`src/rtl/scurve_usb_drain.sv`:
```
// rtl/scurve_usb_drain.sv - FX2 slave-FIFO drain for the SCurve USB data FIFO (optional feature macro: SCURVE_USB_TRAILER_EN)
module scurve_usb_drain #(
  parameter int PKT_WORDS = 256
) (
  input  logic        Clk,
  input  logic        reset_n,
  input  logic        enable,
  input  logic        usb_data_fifo_empty,
  output logic        usb_data_fifo_rd_en,
  input  logic [15:0] usb_data_fifo_dout,
  input  logic        SCurve_Test_Done,
  input  logic        usb_flag_full_n,
  output logic        usb_slwr_n,
  output logic        usb_pktend_n,
  output logic [15:0] usb_fdata,
  output logic        Data_Transmit_Done,
  output logic [15:0] word_count
);

  localparam logic [2:0] S_IDLE   = 3'd0;
  localparam logic [2:0] S_RD     = 3'd1;
  localparam logic [2:0] S_LAT    = 3'd2;
  localparam logic [2:0] S_WR     = 3'd3;
  localparam logic [2:0] S_PKTEND = 3'd4;
  localparam logic [2:0] S_DONE   = 3'd5;
`ifdef SCURVE_USB_TRAILER_EN
  localparam logic [2:0] S_TRL0   = 3'd6;
  localparam logic [2:0] S_TRL1   = 3'd7;
`endif

  localparam logic [15:0] PKT_LAST = 16'(PKT_WORDS - 1);

  logic [2:0]  r_state;
  logic [15:0] r_fdata;
  logic [15:0] r_word_count;
  logic [15:0] r_pkt_cnt;
  logic        r_done_q;
  logic        r_done_pending;
  logic        r_clr_count;
`ifdef SCURVE_USB_TRAILER_EN
  logic [1:0]  r_gap;
  logic        w_trl_stb;
`endif

  logic        w_done_rise;
  logic        w_can_rd;
  logic        w_end_of_run;
  logic        w_wr_stb;
  logic        w_slwr;
  logic [15:0] w_pkt_inc;

  assign w_done_rise  = SCurve_Test_Done & ~r_done_q;
  // Draining always wins; end-of-run is only considered once the FIFO is empty.
  assign w_can_rd     = enable & ~usb_data_fifo_empty & usb_flag_full_n;
  assign w_end_of_run = enable & usb_data_fifo_empty & r_done_pending;
  assign w_pkt_inc    = (r_pkt_cnt == PKT_LAST) ? 16'd0 : r_pkt_cnt + 16'd1;
  assign w_wr_stb     = (r_state == S_WR) & usb_flag_full_n;
`ifdef SCURVE_USB_TRAILER_EN
  // Trailer strobes keep the 3-cycle minimum slwr_n period via r_gap.
  assign w_trl_stb    = ((r_state == S_TRL0) | (r_state == S_TRL1)) & usb_flag_full_n & (r_gap == 2'd0);
  assign w_slwr       = w_wr_stb | w_trl_stb;
`else
  assign w_slwr       = w_wr_stb;
`endif

  // Strobes decode from state so none can be active on the cycle after reset.
  assign usb_data_fifo_rd_en = (r_state == S_RD);
  assign usb_slwr_n          = ~w_slwr;
  assign usb_pktend_n        = ~((r_state == S_PKTEND) & usb_flag_full_n);
  assign Data_Transmit_Done  = (r_state == S_DONE);
  assign usb_fdata           = r_fdata;
  assign word_count          = r_word_count;

  // Transfer FSM plus word/packet counters and end-of-run arming.
  always_ff @(posedge Clk) begin
    if (!reset_n) begin
      r_state        <= S_IDLE;
      r_fdata        <= 16'd0;
      r_word_count   <= 16'd0;
      r_pkt_cnt      <= 16'd0;
      r_done_q       <= 1'b0;
      r_done_pending <= 1'b0;
      r_clr_count    <= 1'b0;
`ifdef SCURVE_USB_TRAILER_EN
      r_gap          <= 2'd0;
`endif
    end else begin
      r_done_q <= SCurve_Test_Done;
      // A new edge landing on the DONE cycle belongs to the next run, so set wins.
      if (w_done_rise)
        r_done_pending <= 1'b1;
      else if (r_state == S_DONE)
        r_done_pending <= 1'b0;
`ifdef SCURVE_USB_TRAILER_EN
      if (w_slwr)
        r_gap <= 2'd2;
      else if (r_gap != 2'd0)
        r_gap <= r_gap - 2'd1;
`endif
      case (r_state)
        S_IDLE: begin
          if (w_can_rd) begin
            r_state <= S_RD;
          end else if (w_end_of_run) begin
`ifdef SCURVE_USB_TRAILER_EN
            r_fdata <= 16'hFF45;
            r_state <= S_TRL0;
`else
            r_state <= (r_pkt_cnt != 16'd0) ? S_PKTEND : S_DONE;
`endif
          end
        end
        S_RD: begin
          if (r_clr_count) begin
            r_word_count <= 16'd0;
            r_clr_count  <= 1'b0;
          end
          r_state <= S_LAT;
        end
        S_LAT: begin
          r_fdata <= usb_data_fifo_dout;
          r_state <= S_WR;
        end
        S_WR: begin
          if (usb_flag_full_n) begin
            r_word_count <= r_word_count + 16'd1;
            r_pkt_cnt    <= w_pkt_inc;
            // Chaining straight into RD gives one word every 3 cycles.
            r_state      <= w_can_rd ? S_RD : S_IDLE;
          end
        end
`ifdef SCURVE_USB_TRAILER_EN
        S_TRL0: begin
          if (w_trl_stb) begin
            r_pkt_cnt <= w_pkt_inc;
            r_fdata   <= r_word_count;
            r_state   <= S_TRL1;
          end
        end
        S_TRL1: begin
          if (w_trl_stb) begin
            r_pkt_cnt <= w_pkt_inc;
            r_state   <= (w_pkt_inc != 16'd0) ? S_PKTEND : S_DONE;
          end
        end
`endif
        S_PKTEND: begin
          if (usb_flag_full_n) begin
            r_pkt_cnt <= 16'd0;
            r_state   <= S_DONE;
          end
        end
        S_DONE: begin
          r_clr_count <= 1'b1;
          r_state     <= S_IDLE;
        end
        default: r_state <= S_IDLE;
      endcase
    end
  end

endmodule

```
`config.mk`:
```
export PLATFORM = ihp-sg13g2
export DESIGN_NAME = scurve_usb_drain
export DESIGN_NICKNAME = d
export VERILOG_FILES = /design/src/rtl/scurve_usb_drain.sv
export SDC_FILE = /design/constraint.sdc
export NUM_CORES = 1
export LEC_CHECK = 0
export ABC_AREA = 1
export BUFFER_PORTS_ARGS = -buffer_cell sg13g2_buf_2
export CAP_MARGIN = 5
export CORE_MARGIN = 22
export CORE_UTILIZATION = 44
export CTS_CLUSTER_DIAMETER = 40
export CTS_CLUSTER_SIZE = 6
export DETAILED_ROUTE_END_ITERATION = 12
export PLACE_DENSITY_LB_ADDON = 0.2
export SKIP_CTS_REPAIR_TIMING = 1
export SYNTH_ARGS = -nofsm -noshare
export SYNTH_HDL_FRONTEND = slang
export SYNTH_SLANG_ARGS = --single-unit
export TNS_END_PERCENT = 1
```
`constraint.sdc`:
```
create_clock -name Clk -period 1.6 [get_ports Clk]
set_input_delay 0.24 -clock Clk [delete_from_list [all_inputs] [get_ports Clk]]
set_output_delay 0.24 -clock Clk [all_outputs]
set_load 0.005 [all_outputs]
```
`ihp-sg13g2_excerpts/config.mk`:
```
# Some lines of ihp-sg13g2/config.mk
# The design's config.mk overrides what is set with ?=.
export DONT_USE_CELLS += \
sg13g2_lgcp_1 \
sg13g2_sighold \
sg13g2_slgcp_1 \
sg13g2_dfrbp_2
export IO_PLACER_V ?= Metal2
export IO_PLACER_H ?= Metal3
export MIN_ROUTING_LAYER    ?= Metal2
export MAX_ROUTING_LAYER    ?= Metal5
```
`ihp-sg13g2_excerpts/tech.lef`:
```
# Some lines of ihp-sg13g2/lef/sg13g2_tech.lef
LAYER Metal2
  TYPE ROUTING ;
  DIRECTION VERTICAL ;
  PITCH 0.48 ;
  WIDTH 0.20 ;
END Metal2
LAYER Metal3
  TYPE ROUTING ;
  DIRECTION HORIZONTAL ;
  PITCH 0.42 ;
  WIDTH 0.20 ;
END Metal3
LAYER Metal4
  TYPE ROUTING ;
  DIRECTION VERTICAL ;
  PITCH 0.48 ;
  WIDTH 0.20 ;
END Metal4
LAYER Metal5
  TYPE ROUTING ;
  DIRECTION HORIZONTAL ;
  PITCH 0.42 ;
  WIDTH 0.20 ;
END Metal5
# Some lines of ihp-sg13g2/lef/sg13g2_stdcell.lef
SITE CoreSite
  CLASS CORE ;
  SIZE 0.48 BY 3.78 ;
END CoreSite
```
`ihp-sg13g2_excerpts/setRC.tcl`:
```
# Some lines of ihp-sg13g2/setRC.tcl
# kohm/um and pF/um, for estimates until the routed wires are extracted.
set_layer_rc -layer Metal2 -resistance 2.53519E-03 -capacitance 1.69121E-04
set_layer_rc -layer Metal3 -resistance 1.54329E-03 -capacitance 1.82832E-04
set_layer_rc -layer Metal4 -resistance 6.31424E-04 -capacitance 1.66454E-04
set_layer_rc -layer Metal5 -resistance 6.84051E-04 -capacitance 8.57431E-05
set_wire_rc -signal -resistance 2.07259E-03 -capacitance 1.73072E-04
set_wire_rc -clock -resistance 2.48603E-03 -capacitance 1.44812E-04
```
`ihp-sg13g2_excerpts/cells.lib`:
```
/* Parts of the Liberty data used for synthesis and timing (excerpt, values as in the source).
   Cells: for some kinds of gate, the type with the most instances after synthesis of the first run.
   It also covers part of the worst setup path after synthesis of the first run. Delay tables are
   given for some arcs of that path, cut to the rows and columns near its slews and loads. Further
   tables are examples, with their first few index points only. Other cells, attributes and tables
   are omitted. */
/* ihp-sg13g2/lib/sg13g2_stdcell_typ_1p20V_25C.lib */
library (sg13g2_stdcell_typ_1p20V_25C) {
  delay_model : table_lookup;
  capacitive_load_unit (1,pf);
  leakage_power_unit : "1pW";
  time_unit : "1ns";
  voltage_unit : "1V";
  input_threshold_pct_fall : 50;
  input_threshold_pct_rise : 50;
  nom_temperature : 25;
  nom_voltage : 1.2;
  output_threshold_pct_fall : 50;
  output_threshold_pct_rise : 50;
  slew_lower_threshold_pct_fall : 20;
  slew_lower_threshold_pct_rise : 20;
  slew_upper_threshold_pct_fall : 80;
  slew_upper_threshold_pct_rise : 80;
  operating_conditions (sg13g2_stdcell_typ_1p20V_25C) {
    process : 1;
    temperature : 25;
    voltage : 1.2;
  }
  lu_table_template (TIMING_DELAY_7x7ds1) {
    variable_1 : input_net_transition;
    variable_2 : total_output_net_capacitance;
  }
  power_lut_template (passive_POWER_7x1ds1) {
    variable_1 : input_transition_time;
  }
  cell (sg13g2_a21oi_1) {
    area : 9.072;
    cell_leakage_power : 114.477;
    pin (Y) {
      direction : "output";
      function : "!((A1*A2)+B1)";
      max_capacitance : 0.3;
    }
    pin (A1) {
      direction : "input";
      capacitance : 0.00301392;
      rise_capacitance : 0.00298592;
      fall_capacitance : 0.00304192;
    }
    pin (A2) {
      direction : "input";
      capacitance : 0.00304949;
      rise_capacitance : 0.00309582;
      fall_capacitance : 0.00300316;
    }
    pin (B1) {
      direction : "input";
      capacitance : 0.00287829;
      rise_capacitance : 0.0029488;
      fall_capacitance : 0.00280779;
    }
  }
  cell (sg13g2_buf_4) {
    area : 14.5152;
    pin (X) {
      direction : "output";
      function : "A";
      max_capacitance : 1.2;
      timing () {
        related_pin : "A";
        timing_sense : positive_unate;
        timing_type : combinational;
        cell_fall (TIMING_DELAY_7x7ds1) {
          index_1 ("0.0186, 0.0966");
          index_2 ("0.001, 0.0936");
          values ( \
            "0.0624446, 0.126646", \
            "0.0998451, 0.165055" \
          );
        }
      }
    }
    pin (A) {
      direction : "input";
      capacitance : 0.00370215;
      rise_capacitance : 0.0038592;
      fall_capacitance : 0.00354511;
    }
  }
  cell (sg13g2_dfrbpq_1) {
    area : 48.9888;
    cell_leakage_power : 510.516;
    pin (Q) {
      direction : "output";
      function : "IQ";
      max_capacitance : 0.3;
      timing () {
        related_pin : "CLK";
        timing_sense : non_unate;
        timing_type : rising_edge;
        cell_rise (TIMING_DELAY_7x7ds1) {
          index_1 ("0.0186, 0.0966");
          index_2 ("0.001, 0.0234, 0.039");
          values ( \
            "0.156312, 0.221556, 0.264872", \
            "0.193883, 0.259702, 0.303134" \
          );
        }
      }
    }
    pin (CLK) {
      direction : "input";
      capacitance : 0.00276968;
      rise_capacitance : 0.00296935;
      fall_capacitance : 0.00253673;
      internal_power () {
        rise_power (passive_POWER_7x1ds1) {
          index_1 ("0.0186, 0.0966");
          values ( \
            "0.0110468, 0.0106605" \
          );
        }
      }
    }
    pin (D) {
      direction : "input";
      capacitance : 0.00141962;
      rise_capacitance : 0.00140953;
      fall_capacitance : 0.00142972;
    }
    pin (RESET_B) {
      direction : "input";
      capacitance : 0.00508666;
      rise_capacitance : 0.00509659;
      fall_capacitance : 0.00507838;
    }
    ff (IQ,IQN) {
      clear : "RESET_B'";
      clocked_on : "CLK";
      next_state : "D";
    }
  }
  cell (sg13g2_inv_1) {
    area : 5.4432;
    cell_leakage_power : 63.0032;
    pin (Y) {
      direction : "output";
      function : "!(A)";
      max_capacitance : 0.3;
    }
    pin (A) {
      direction : "input";
      capacitance : 0.00286745;
      rise_capacitance : 0.0029192;
      fall_capacitance : 0.00281571;
    }
  }
  cell (sg13g2_inv_2) {
    area : 7.2576;
    pin (Y) {
      direction : "output";
      function : "!(A)";
      max_capacitance : 0.6;
      timing () {
        related_pin : "A";
        timing_sense : negative_unate;
        timing_type : combinational;
        cell_fall (TIMING_DELAY_7x7ds1) {
          index_1 ("0.0186, 0.0966");
          index_2 ("0.001, 0.0468");
          values ( \
            "0.0173028, 0.0716669", \
            "0.0342181, 0.117249" \
          );
        }
      }
    }
    pin (A) {
      direction : "input";
      capacitance : 0.00567488;
      rise_capacitance : 0.0057764;
      fall_capacitance : 0.00557335;
    }
  }
  cell (sg13g2_nor2_1) {
    area : 7.2576;
    cell_leakage_power : 82.9235;
    pin (Y) {
      direction : "output";
      function : "!(A+B)";
      max_capacitance : 0.3;
    }
    pin (A) {
      direction : "input";
      capacitance : 0.00304068;
      rise_capacitance : 0.00301218;
      fall_capacitance : 0.00306918;
    }
    pin (B) {
      direction : "input";
      capacitance : 0.00291906;
      rise_capacitance : 0.00299277;
      fall_capacitance : 0.00284534;
    }
  }
  cell (sg13g2_nor3_2) {
    area : 16.3296;
    pin (Y) {
      direction : "output";
      function : "!(A+B+C)";
      max_capacitance : 0.6;
      timing () {
        related_pin : "C";
        timing_sense : negative_unate;
        timing_type : combinational;
        cell_rise (TIMING_DELAY_7x7ds1) {
          index_1 ("0.0966, 0.174, 0.3294");
          index_2 ("0.001, 0.0468, 0.078");
          values ( \
            "0.0695274, 0.282839, 0.420789", \
            "0.0837911, 0.313448, 0.451341", \
            "0.103388, 0.372808, 0.514885" \
          );
        }
      }
    }
    pin (A) {
      direction : "input";
      capacitance : 0.00575969;
      rise_capacitance : 0.00569391;
      fall_capacitance : 0.00582547;
    }
    pin (B) {
      direction : "input";
      capacitance : 0.0057518;
      rise_capacitance : 0.00575015;
      fall_capacitance : 0.00575344;
    }
    pin (C) {
      direction : "input";
      capacitance : 0.00557185;
      rise_capacitance : 0.00574315;
      fall_capacitance : 0.00540054;
    }
  }
  cell (sg13g2_o21ai_1) {
    area : 9.072;
    cell_leakage_power : 126.64;
    pin (Y) {
      direction : "output";
      function : "!((A1+A2)*B1)";
      max_capacitance : 0.3;
    }
    pin (A1) {
      direction : "input";
      capacitance : 0.00337155;
      rise_capacitance : 0.00346418;
      fall_capacitance : 0.00327892;
    }
    pin (A2) {
      direction : "input";
      capacitance : 0.0033406;
      rise_capacitance : 0.00352754;
      fall_capacitance : 0.00315366;
    }
    pin (B1) {
      direction : "input";
      capacitance : 0.00320963;
      rise_capacitance : 0.00329962;
      fall_capacitance : 0.00311964;
    }
  }
}
```
Word level (Yosys, flattened, before mapping). Index checks and enable logic that the tools add are counted.

Bits in registers: 54. Latch bits: 0. Bits in writable memories: 0. Bits in read-only memories: 0. Input port bits: 22. Memories kept: 0.

Add/sub/neg operators: 2. Multiply operators: 0. Divide/modulo/power cells: 0. Magnitude comparators: 0. Eq/ne operators: 10. Shift-type cells: 0. Multiplexer cells: 17. Bitwise logic cells: 11. Reduce and logical (&&, ||, !) cells: 9.

Operators by type and width (count): 16-bit 2-to-1 mux (5); 16-bit case mux with 2 select lines (2); 16-bit by 1-bit adder with 16-bit output, second input constant (2); 16-bit by 8-bit equality test with 1-bit output, second input constant (1); 16-bit nonzero test (1); 3-bit case mux with 5 select lines (1); 3-bit 2-to-1 mux (4); 3-bit AND reduction (3); 2-bit nonzero test (4); 1-bit AND (7); 3-bit by 2-bit equality test with 1-bit output, second input constant (2); 3-bit equality test, second input constant (2); 1-bit 2-to-1 mux (4); 2-bit inequality test, second input constant (2); 1-bit NOT (4); 3-bit by 1-bit equality test with 1-bit output, second input constant (1); 3-bit zero test (1); 3-bit inequality test, second input constant (1); 2-bit by 1-bit inequality test with 1-bit output, second input constant (1); 1-bit case mux with 2 select lines (1).

Longest topological paths before layout. Gate-level depths: netlist of the first run.

Depth after elaboration: 6. Gate-level depth with buffers: 12.

Worst setup path after synthesis of the first run. OpenSTA, ideal clock, no wires.

Kind: reg-to-reg. Start: reg r_state[1]. End: reg r_pkt_cnt[15]. Arrival time: 1.214 ns. Data required time: 1.481 ns. Path slack: 0.267 ns. Stages on the path, launching flop included: 13. Path buffers: 1. Period minus slack after synthesis: 1.333 ns. Cells stage by stage: dfrbpq_1 -> inv_2 -> nor2_2 -> nand3_1 -> buf_4 -> nand2_2 -> nand3_1 -> nor3_2 -> nand3_1 -> nor3_2 -> nand2_2 -> nand2_1 -> nor2b_2.

Word-level cells in the longest chain between the ends: 3. Elaborated cells on any way between the ends: 7. Those cells by class: eq/ne (4); mux (1); reduce/logical (2).

Ends and longest elaborated chain: from (decl) (RTL line 33) `logic [2:0] r_state;`; from (signal assigned) (RTL line 109) `r_state <= (r_pkt_cnt != 16'd0) ? S_PKTEND : S_DONE;`; from (signal assigned) (RTL line 129) `r_state <= w_can_rd ? S_RD : S_IDLE;`; 3-bit equality test / 3-bit by 2-bit equality test with 1-bit output (equally long branches) (RTL line 100) `case (r_state)`; 2-bit inequality test (no source line) / 2-bit nonzero test (equally long branches); 3-bit AND reduction (no source line); to (signal assigned) (RTL line 127) `r_pkt_cnt <= w_pkt_inc;`; to (decl) (RTL line 36) `logic [15:0] r_pkt_cnt;`.

Several ways; a longest one is shown, not always the timed one. A chain may end at the register's enable or synchronous reset.

Worst setup path in the final report of the first run. Ends and elaborated chain as after synthesis.

The excerpt's cells in the synthesized netlist of the first run.
Cells by type: dfrbpq_1 (count 54, area 2645.4 um^2); inv_1 (count 50, area 272.2 um^2); nor2_1 (count 40, area 290.3 um^2); o21ai_1 (count 30, area 272.2 um^2); a21oi_1 (count 27, area 244.9 um^2); nor3_2 (count 2, area 32.7 um^2); buf_4 (count 1, area 14.5 um^2); inv_2 (count 1, area 7.3 um^2); types not in the excerpt (18) (count 102, area 948.9 um^2); all cells (count 307, area 4728.3 um^2).

Cell delays on the worst setup path before layout of the first run. OpenSTA, ideal clock, no wires.

Kind: reg-to-reg. Clock arrival at the launching flip-flop: 0.0000 ns.

Arc by arc: dfrbpq_1 (pins CLK -> Q, edge in and out rise -> rise, input transition 0.0000 ns, fanout 4, load capacitance 0.0175 pF, cell delay 0.1952 ns, output arrival 0.1952 ns); inv_2 (pins A -> Y, edge in and out rise -> fall, input transition 0.0804 ns, fanout 2, load capacitance 0.0085 pF, cell delay 0.0433 ns, output arrival 0.2386 ns); nor2_2 (pins B -> Y, edge in and out fall -> rise, input transition 0.0297 ns, fanout 3, load capacitance 0.0088 pF, cell delay 0.0583 ns, output arrival 0.2969 ns); nand3_1 (pins A -> Y, edge in and out rise -> fall, input transition 0.0583 ns, fanout 1, load capacitance 0.0036 pF, cell delay 0.0730 ns, output arrival 0.3699 ns); buf_4 (pins A -> X, edge in and out fall -> fall, input transition 0.0621 ns, fanout 6, load capacitance 0.0242 pF, cell delay 0.0995 ns, output arrival 0.4695 ns); nand2_2 (pins A -> Y, edge in and out fall -> rise, input transition 0.0346 ns, fanout 7, load capacitance 0.0213 pF, cell delay 0.0558 ns, output arrival 0.5253 ns); nand3_1 (pins A -> Y, edge in and out rise -> fall, input transition 0.0762 ns, fanout 2, load capacitance 0.0082 pF, cell delay 0.1094 ns, output arrival 0.6347 ns); nor3_2 (pins C -> Y, edge in and out fall -> rise, input transition 0.1044 ns, fanout 3, load capacitance 0.0094 pF, cell delay 0.1105 ns, output arrival 0.7452 ns); nand3_1 (pins A -> Y, edge in and out rise -> fall, input transition 0.1064 ns, fanout 3, load capacitance 0.0111 pF, cell delay 0.1389 ns, output arrival 0.8840 ns); nor3_2 (pins C -> Y, edge in and out fall -> rise, input transition 0.1242 ns, fanout 4, load capacitance 0.0146 pF, cell delay 0.1397 ns, output arrival 1.0238 ns); nand2_2 (pins A -> Y, edge in and out rise -> fall, input transition 0.1391 ns, fanout 2, load capacitance 0.0057 pF, cell delay 0.0689 ns, output arrival 1.0927 ns); nand2_1 (pins A -> Y, edge in and out fall -> rise, input transition 0.0501 ns, fanout 1, load capacitance 0.0027 pF, cell delay 0.0368 ns, output arrival 1.1294 ns); nor2b_2 (pins B_N -> Y, edge in and out rise -> rise, input transition 0.0279 ns, fanout 1, load capacitance 0.0014 pF, cell delay 0.0843 ns, output arrival 1.2138 ns).

Arrival time: 1.2138 ns. Data required time: 1.4811 ns. Path slack: 0.2673 ns.

==> results of run 1 <==
registers in the layout, summed over array words and instances, names as in the netlist:
register,flops
r_pkt_cnt,16
usb_fdata,16
word_count,16
r_state,3
r_clr_count,1
r_done_pending,1
r_done_q,1
layout make-up:
type                    instances  area, um2
tie cells                      54        392
clock buffers                   9        131
inverters                      51        279
repair buffers                 77        662
flip-flops and latches         54       2650
fillers                       614       4680
clock inverters                 2       10.9
multi-input cells             193       1730
stage by stage:
| stage | utilization [%] | cells |
|---|---|---|
| final | 55.6 | 440 |
| after global routing | 55.6 | 440 |
| after global placement | 54.0 | 426 |
| after CTS | 55.3 | 437 |
| after floorplan | - | 360 |
| after detailed placement | 54.0 | 426 |
power groups by stage:
stage	registers, W	logic [W]	clock network (W)
floorplan	0.00215	0.000299	0
global placement	0.00215	0.000519	0
detailed placement	0.00216	0.000531	0
CTS	0.00213	0.000533	0.000521
global route	0.00214	0.000603	0.000570
finish	0.00213	0.000526	0.000494
layer usage:
| metal | part of all wire, % | vias up | GRT usage (%) |
|---|---|---|---|
| Metal1 | - | 1257 | - |
| Metal2 | 54 | 943 | 13.3 |
| Metal3 | 46 | 21 | 8.60 |
| Metal4 | 0.77 | 0 | 0 |
| Metal5 | 0 | - | 0 |
synthesized netlist by cell type:
cell / count / area [um2]
nand3_1: 18 / 163
buf_4: 1 / 14.5
and2_1: 5 / 45.4
and3_1: 3 / 38.1
a21o_1: 2 / 25.4
nand2_1: 17 / 123
nand2b_1: 3 / 27.2
a21oi_1: 27 / 245
inv_2: 1 / 7.26
nor2_2: 3 / 32.7
nand4_1: 3 / 32.7
a221oi_1: 2 / 29.0
tiehi: 1 / 7.26
o21ai_1: 30 / 272
nor3_2: 2 / 32.7
nor2_1: 40 / 290
nor3_1: 24 / 218
dfrbpq_1: 54 / 2650
buf_1: 7 / 50.8
xor2_1: 2 / 29.0
nor2b_2: 1 / 12.7
nor2b_1: 5 / 45.4
nor4_1: 2 / 21.8
nand3b_1: 2 / 25.4
nand2_2: 2 / 21.8
inv_1: 50 / 272
final timing paths:
check / slack, ns / endpoint
worst max-delay path: 0.1 / r_pkt_cnt[15]$_SDFFE_PN0P_
worst min-delay path: 0.17 / r_done_q$_SDFF_PN0_
worst max register to register: 0.1 / r_pkt_cnt[15]$_SDFFE_PN0P_
worst min register to register: 0.27 / r_done_pending$_SDFFE_PN0P_
logic make-up (layout without fill, tap and decap cells):
kind of cell           after synthesis  after routing  share of synthesized area [%]
AND/OR/NAND/NOR                    130            130                           23.9
AO/OA/AOI/OAI                       61             61                           12.1
other                                1             54                          0.153
flip-flops                          54             54                           55.9
buffers and inverters               59            139                           7.29
XOR/XNOR                             2              2                          0.614
worst reg2reg max path: stages, from the launching register on:
cell and delay (ns):
dfrbpq_1 0.24, inv_2 0.05, nor2_2 0.08, nand3_1 0.15
nand2_2 0.06, nand3_1 0.11, nor3_2 0.13, nand3_1 0.18
nor3_2 0.19, nand2_2 0.08, nand2_1 0.04, nor2b_2 0.09
==> results.cfg, run 1 <==
[yosys]
seq_area_frac_synth_pct = 55.9
syn_inst = 307
synth_cell_types = 26
avgSynthCellArea_um2 = 15.4
syn_area_um2 = 4730
ys_ff_latch = 54
yosys_warnings = 1

[worst_hold_path]
hold_class = in -> reg
hold_depth = 3
min_from = SCurve_Test_Done

[setup_path]
start_kind = flip-flop
crit_start = r_state[1]$_SDFFE_PN0P_
reg2reg_from = r_state[1]$_SDFFE_PN0P_
crit_path_end_kind = flip-flop
reg2regPathDepth = 11
cp_cell_sequence = inv_2 -> nor2_2 -> nand3_1 -> nand2_2 -> nand3_1 -> nor3_2 -> nand3_1 -> nor3_2 -> nand2_2 -> nand2_1 -> nor2b_2
slowest_delay_ns = 0.24
critPathMaxFanout = 4
crit_arrival_ns = 1.62
cp.depth = 11
crit_buf_inv = 1
cp_top_family = simple AND/OR/NAND/NOR gates
crit_path_top_delay_cell = dfrbpq_1
worstPathRequired_ns = 1.71
setup.worst_path.class = reg -> reg
path_common_cell = nand3_1

[route]
initialDrtViolationCount = 70
wl_metal4_um = 65
wl_metal3_mm = 3.85
wire_per_inst_um = 19.2
wl_mm = 8.43
vias = 2221
metal2_length_mm = 4.52
viasPerCell = 5.05
first_pass_iters = 4
remaining_drc_errors = 0
antenna_left = 0

[clock_tree]
clock_latency_ns = 0.23
htreeDepth = 3
clock_sinks = 54
numCtsBuffers = 9
clkSlewWorstSetupHoldPaths_ns = 0.05
clockBufferDepth = 2
cts_tree = built
root_buffer = buf_4

[finish]
drive_above_1_share_pct = 17.0
antennaDiodeCount = 0
final_common_cell = buf_2
layout_common_cells = buf_2, dfrbpq_1, tiehi
final_area_um2 = 5850
syn2layout_area_growth_pct = 23.8
nets = 462

[outcome]
outcome = complete, no violations

[power_and_ir_drop]
ir_drop_mv = 4.99
swShare_pct = 20.7
p_seq_share_pct = 67.6
clock_power_share_pct = 15.7
p_int_w = 0.00250
p_sw_w = 0.000653
total_power_w = 0.00315
powerDensity_nw_per_um2 = 539
leakagePower_nw = 311
p_comb_share_pct = 16.7

[timing]
finalCriticalPeriod_ns = 1.50
tightest_slew_ns = 0.240
setup_viol = 0
hold_viol = 0
slew_viol_final = 0
fin_crit_sh_pct = 94.0
finClkSkew_ns = 0.00740
hold_slack_ns = 0.166
drv_fanout = 0
fmax_mhz = 665
slew_headroom_pct = 90.4
setup_ws_ns = 0.0955
setup-tns-final_ns = 0

[die]
io_pins = 58
core_um2 = 10500
num_rows = 27
initial_core_util_pct = 44.9
dieHeight_um = 148
die_w_um = 148
taps = 0
die-area_um2 = 21800

[grt]
grt_start_max_net_pins = 9
grt_util_all_layers_pct = 5.34
antenna_found_initial = 0
grt_overflow = 0
grt_pass1_vias = 2272
grt_pass1_wl_mm = 13.2

[run]
maxCapViolCount = 0

[place]
placed_cell_area_um2 = 5690
dpl_worst_slack_ns = 0.156
gp_congestion = 0.504
portBuffers = 57
dp_hpwl_mm = 6.85
No activity file was read; power rests on OpenSTA's default activity.
==> run 2, diff against run 1 <==
- RECOVER_POWER: default -> 100
==> run 2 against run 1 <==
Against the previous run:
- critical path depth is the same
- register-to-register slack barely moved
- non-clock buffer count is the same
- die area is the same
- final cell count stayed put
- sequential share of layout area up 0.54 points
- wire length is 0.55% lower
- flip-flop and latch count is the same
- largest power group unchanged
==> results.cfg, run 2 (same netlist as run 1, synthesis figures left out) <==
[setup_path]
critPathCapture = r_pkt_cnt[15]$_SDFFE_PN0P_
crit_arrival_ns = 1.61
crit_start = r_state[1]$_SDFFE_PN0P_
start_kind = flip-flop
reg2regPathDepth = 11
reg2reg_to = r_pkt_cnt[15]$_SDFFE_PN0P_
reg2reg_from = r_state[1]$_SDFFE_PN0P_
crit_path_end_kind = flip-flop
worstPathRequired_ns = 1.71
critPathMaxFanout = 4
setup.worst_path.class = reg -> reg
r2r_setup_slack_ns = 0.10

[timing]
slew_viol_final = 0
finalCriticalPeriod_ns = 1.50
fin_crit_sh_pct = 93.7
fmax_mhz = 667
setup_viol = 0
hold_viol = 0
tightest_slew_ns = 0.240
slew_headroom_pct = 90.4
finClkSkew_ns = 0.00602
setup-tns-final_ns = 0
drv_fanout = 0

[die]
taps = 0
core_um2 = 10500
initial_core_util_pct = 44.9
die_w_um = 148
dieHeight_um = 148
io_pins = 58
die-area_um2 = 21800
num_rows = 27

[grt]
grt_pass1_wl_mm = 13.2
grt_pass1_vias = 2272
grt_start_max_net_pins = 9
grt_util_all_layers_pct = 5.34
grt_overflow = 0
antenna_found_initial = 0

[route]
first_pass_iters = 4
metal2_length_mm = 4.46
antenna_left = 0
remaining_drc_errors = 0
wl_metal4_um = 103
viasPerCell = 5.07
initialDrtViolationCount = 61
wl_mm = 8.38
wl_metal3_mm = 3.82
vias = 2231
wire_per_inst_um = 19.0

[power_and_ir_drop]
powerDensity_nw_per_um2 = 540
leakagePower_nw = 311
ir_drop_mv = 4.93

[place]
portBuffers = 57
gp_congestion = 0.504
dp.cells = 426
dp_hpwl_mm = 6.85

[finish]
final_common_cell = buf_1
utilization_pct = 54.9
fin_cells = 440
drive_above_1_share_pct = 8.64
nets = 462
layout_common_cells = buf_1, dfrbpq_1, tiehi
syn2layout_area_growth_pct = 22.3
nFillCells = 632
antennaDiodeCount = 0

[clock_tree]
numCtsBuffers = 9
clock_latency_ns = 0.23
cts_tree = built
clockBufferDepth = 2
clkSlewWorstSetupHoldPaths_ns = 0.05
htreeDepth = 3
root_buffer = buf_4
clock_sinks = 54

[worst_hold_path]
hold_class = in -> reg
hold_depth = 3

[outcome]
outcome = complete, no violations

[run]
maxCapViolCount = 0
run 2: area by class of cell:
class / count / area [um2] / share of cell area [%]
Timing Repair Buffer: 77 / 597 / 10.3
Inverter: 51 / 279 / 4.83
Sequential cell: 54 / 2650 / 45.7
Clock inverter: 2 / 10.9 / 0.188
Tie cell: 54 / 392 / 6.78
Clock buffer: 9 / 131 / 2.26
Multi-Input combinational cell: 193 / 1730 / 29.9
run 2: stage by stage:
stage	cell area (um2)	hold slack, ns	power (W)	worst slack [ns]
2_1_floorplan	5110	0.245	0.00245	0.267
3_3_place_gp	5690	0.262	0.00267	0.221
3_5_place_dp	5690	0.265	0.00269	0.156
4_1_cts	5830	0.152	0.00318	0.143
5_1_grt	5780	0.167	0.00328	-0.00140
6_report	5780	0.166	0.00312	0.101
run 2: worst max-delay path: stages, from the launching register on:
cell and delay [ns]:
dfrbpq_1 0.24, inv_2 0.05, nor2_2 0.08, nand3_1 0.15
nand2_2 0.06, nand3_1 0.11, nor3_2 0.13, nand3_1 0.17
nor3_2 0.19, nand2_2 0.08, nand2_1 0.04, nor2b_2 0.09
run 2: worst min path at each step:
stage	from	endpoint	slack, ns
5_1_grt	SCurve_Test_Done	r_done_q$_SDFF_PN0_	0.17
6_report	SCurve_Test_Done	r_done_q$_SDFF_PN0_	0.17
3_3_place_gp	r_done_q$_SDFF_PN0_	r_done_pending$_SDFFE_PN0P_	0.26
2_1_floorplan	r_done_q$_SDFF_PN0_	r_done_pending$_SDFFE_PN0P_	0.24
3_5_place_dp	r_done_q$_SDFF_PN0_	r_done_pending$_SDFFE_PN0P_	0.26
4_1_cts	SCurve_Test_Done	r_done_q$_SDFF_PN0_	0.15
run 2: per-layer routing:
metal   part of all wire (%)  global-route usage [%]
Metal5                     0                       0
Metal4                   1.2                       0
Metal3                    46                    8.60
Metal2                    53                    13.3
run 2: power by group:
| group | switching [W] | internal [W] |
|---|---|---|
| clock network | 0.000282 | 0.000212 |
| logic | 0.000302 | 0.000195 |
| registers | 0.0000658 | 0.00206 |
| total | 0.000650 | 0.00247 |
==> run 3, diff against run 2 <==
- PLACE_DENSITY: default -> 0.66
- PLACE_DENSITY_LB_ADDON: 0.2 -> default
==> run 3 against run 2 <==
Against the previous run:
- critical path type unchanged
- highest routed layer unchanged
- critical path depth shrank 1
- clock power is essentially flat
- register-to-register slack lost 0.02 ns
- setup slack lost 0.017 ns
- flip-flop and latch count is the same
==> results.cfg, run 3 (same netlist as run 1, synthesis figures left out) <==
[outcome]
outcome = complete, no violations

[timing]
fmax_mhz = 660
tightest_slew_ns = 0.237
slew_viol_final = 0
finClkSkew_ns = 0.00737
fin_crit_sh_pct = 94.7
finalCriticalPeriod_ns = 1.52
setup_viol = 0
setup_ws_ns = 0.0840
drv_fanout = 0
hold_viol = 0
slew_headroom_pct = 90.6

[clock_tree]
htreeDepth = 3
root_buffer = buf_4
cts_tree = built
numCtsBuffers = 9
clkSlewWorstSetupHoldPaths_ns = 0.05
clock_latency_ns = 0.23
clockBufferDepth = 2
clock_sinks = 54

[power_and_ir_drop]
ir_drop_mv = 6.60
clock_power_share_pct = 15.8
p_seq_share_pct = 68.2
powerDensity_nw_per_um2 = 539
p_sw_w = 0.000654
p_comb_share_pct = 16.0
swShare_pct = 20.9
total_power_w = 0.00312
leakagePower_nw = 309
p_int_w = 0.00247

[finish]
drive_above_1_share_pct = 9.30
nFillCells = 634
final_common_cell = buf_1
syn2layout_area_growth_pct = 22.6
nets = 463
layout_common_cells = buf_1, tiehi, dfrbpq_1
antennaDiodeCount = 0

[route]
antenna_left = 0
metal2_length_mm = 4.79
vias = 2262
initialDrtViolationCount = 95
wl_metal3_mm = 3.89
viasPerCell = 5.13
first_pass_iters = 4
wl_metal4_um = 126
wl_mm = 8.81
remaining_drc_errors = 0
wire_per_inst_um = 20.0

[grt]
antenna_found_initial = 0
grt_pass1_vias = 2286
grt_start_max_net_pins = 9
grt_overflow = 0
grt_util_all_layers_pct = 5.58
grt_pass1_wl_mm = 13.7

[die]
initial_core_util_pct = 44.9
taps = 0
die-area_um2 = 21800
core_um2 = 10500
num_rows = 27
die_w_um = 148
dieHeight_um = 148
io_pins = 58

[setup_path]
path_common_cell = nand3_1
crit_path_top_delay_cell = dfrbpq_1
start_kind = flip-flop
cp_cell_sequence = nor2_2 -> nand3_1 -> nand2_2 -> nand3_1 -> nor3_2 -> nand3_1 -> nor3_2 -> nand2_2 -> nand2_1 -> nor2b_2
r2r_setup_slack_ns = 0.08
reg2regPathDepth = 10
crit_start = r_state[1]$_SDFFE_PN0P_
slowest_delay_ns = 0.23
critPathMaxFanout = 4
crit_arrival_ns = 1.63
crit_path_end_kind = flip-flop
reg2reg_to = r_pkt_cnt[15]$_SDFFE_PN0P_
setup.worst_path.class = reg -> reg
worstPathRequired_ns = 1.72
reg2reg_from = r_state[1]$_SDFFE_PN0P_
critPathCapture = r_pkt_cnt[15]$_SDFFE_PN0P_

[worst_hold_path]
hold_class = in -> reg

[place]
portBuffers = 57
gp_congestion = 0.516
dp_hpwl_mm = 7.19
dpl_worst_slack_ns = 0.126

[run]
maxCapViolCount = 0
==> run 3: how the worst min path moves through the flow <==
stage                     cells past startpoint           startpoint                     endpoint  slack (ns)
after floorplan                               1  r_done_q$_SDFF_PN0_  r_done_pending$_SDFFE_PN0P_        0.24
after global placement                        1  r_done_q$_SDFF_PN0_  r_done_pending$_SDFFE_PN0P_        0.25
after detailed placement                      1  r_done_q$_SDFF_PN0_  r_done_pending$_SDFFE_PN0P_        0.25
after CTS                                     3     SCurve_Test_Done          r_done_q$_SDFF_PN0_        0.15
after global routing                          3     SCurve_Test_Done          r_done_q$_SDFF_PN0_        0.15
final                                         3     SCurve_Test_Done          r_done_q$_SDFF_PN0_        0.16
==> run 3: critical path, delay by kind of cell, from the launching register on <==
family	cells	cell delay, ns
flops	1	0.23
simple gates	10	1.17
==> run 3: per-layer routing <==
| layer | track usage, % | part of all wire (%) |
|---|---|---|
| Metal5 | 0 | 0 |
| Metal4 | 0 | 1.4 |
| Metal3 | 8.81 | 44 |
| Metal2 | 14.2 | 54 |
==> run 3: area by class of cell <==
cell class                 count  area (um2)  share of cell area, %
tie                           54         392                   6.76
clock buffer                   9         131                   2.25
sequential                    54        2650                   45.7
timing repair buffer          78         606                   10.5
inverter                      51         281                   4.85
multi-input combinational    193        1730                   29.8
clock inverter                 2        10.9                  0.188
==> run 3: metrics by stage <==
step                      TNS (ns)  hold slack (ns)  cells  utilization (%)  area, um2
after floorplan                  0            0.245    360                -       5110
after global placement           0            0.251    424             53.9       5670
after detailed placement         0            0.254    424             53.9       5670
after CTS                        0            0.152    435             55.2       5820
after global routing       -0.0315            0.147    441             55.0       5800
final                            0            0.163    441             55.0       5800
==> run 3: power by group through the flow <==
| stage | Combinational, W | Clock [W] | Sequential, W |
|---|---|---|---|
| after floorplan | 0.000299 | 0 | 0.00215 |
| after global placement | 0.000522 | 0 | 0.00215 |
| after detailed placement | 0.000533 | 0 | 0.00216 |
| after CTS | 0.000536 | 0.000515 | 0.00213 |
| after global routing | 0.000573 | 0.000560 | 0.00214 |
| final | 0.000500 | 0.000493 | 0.00213 |
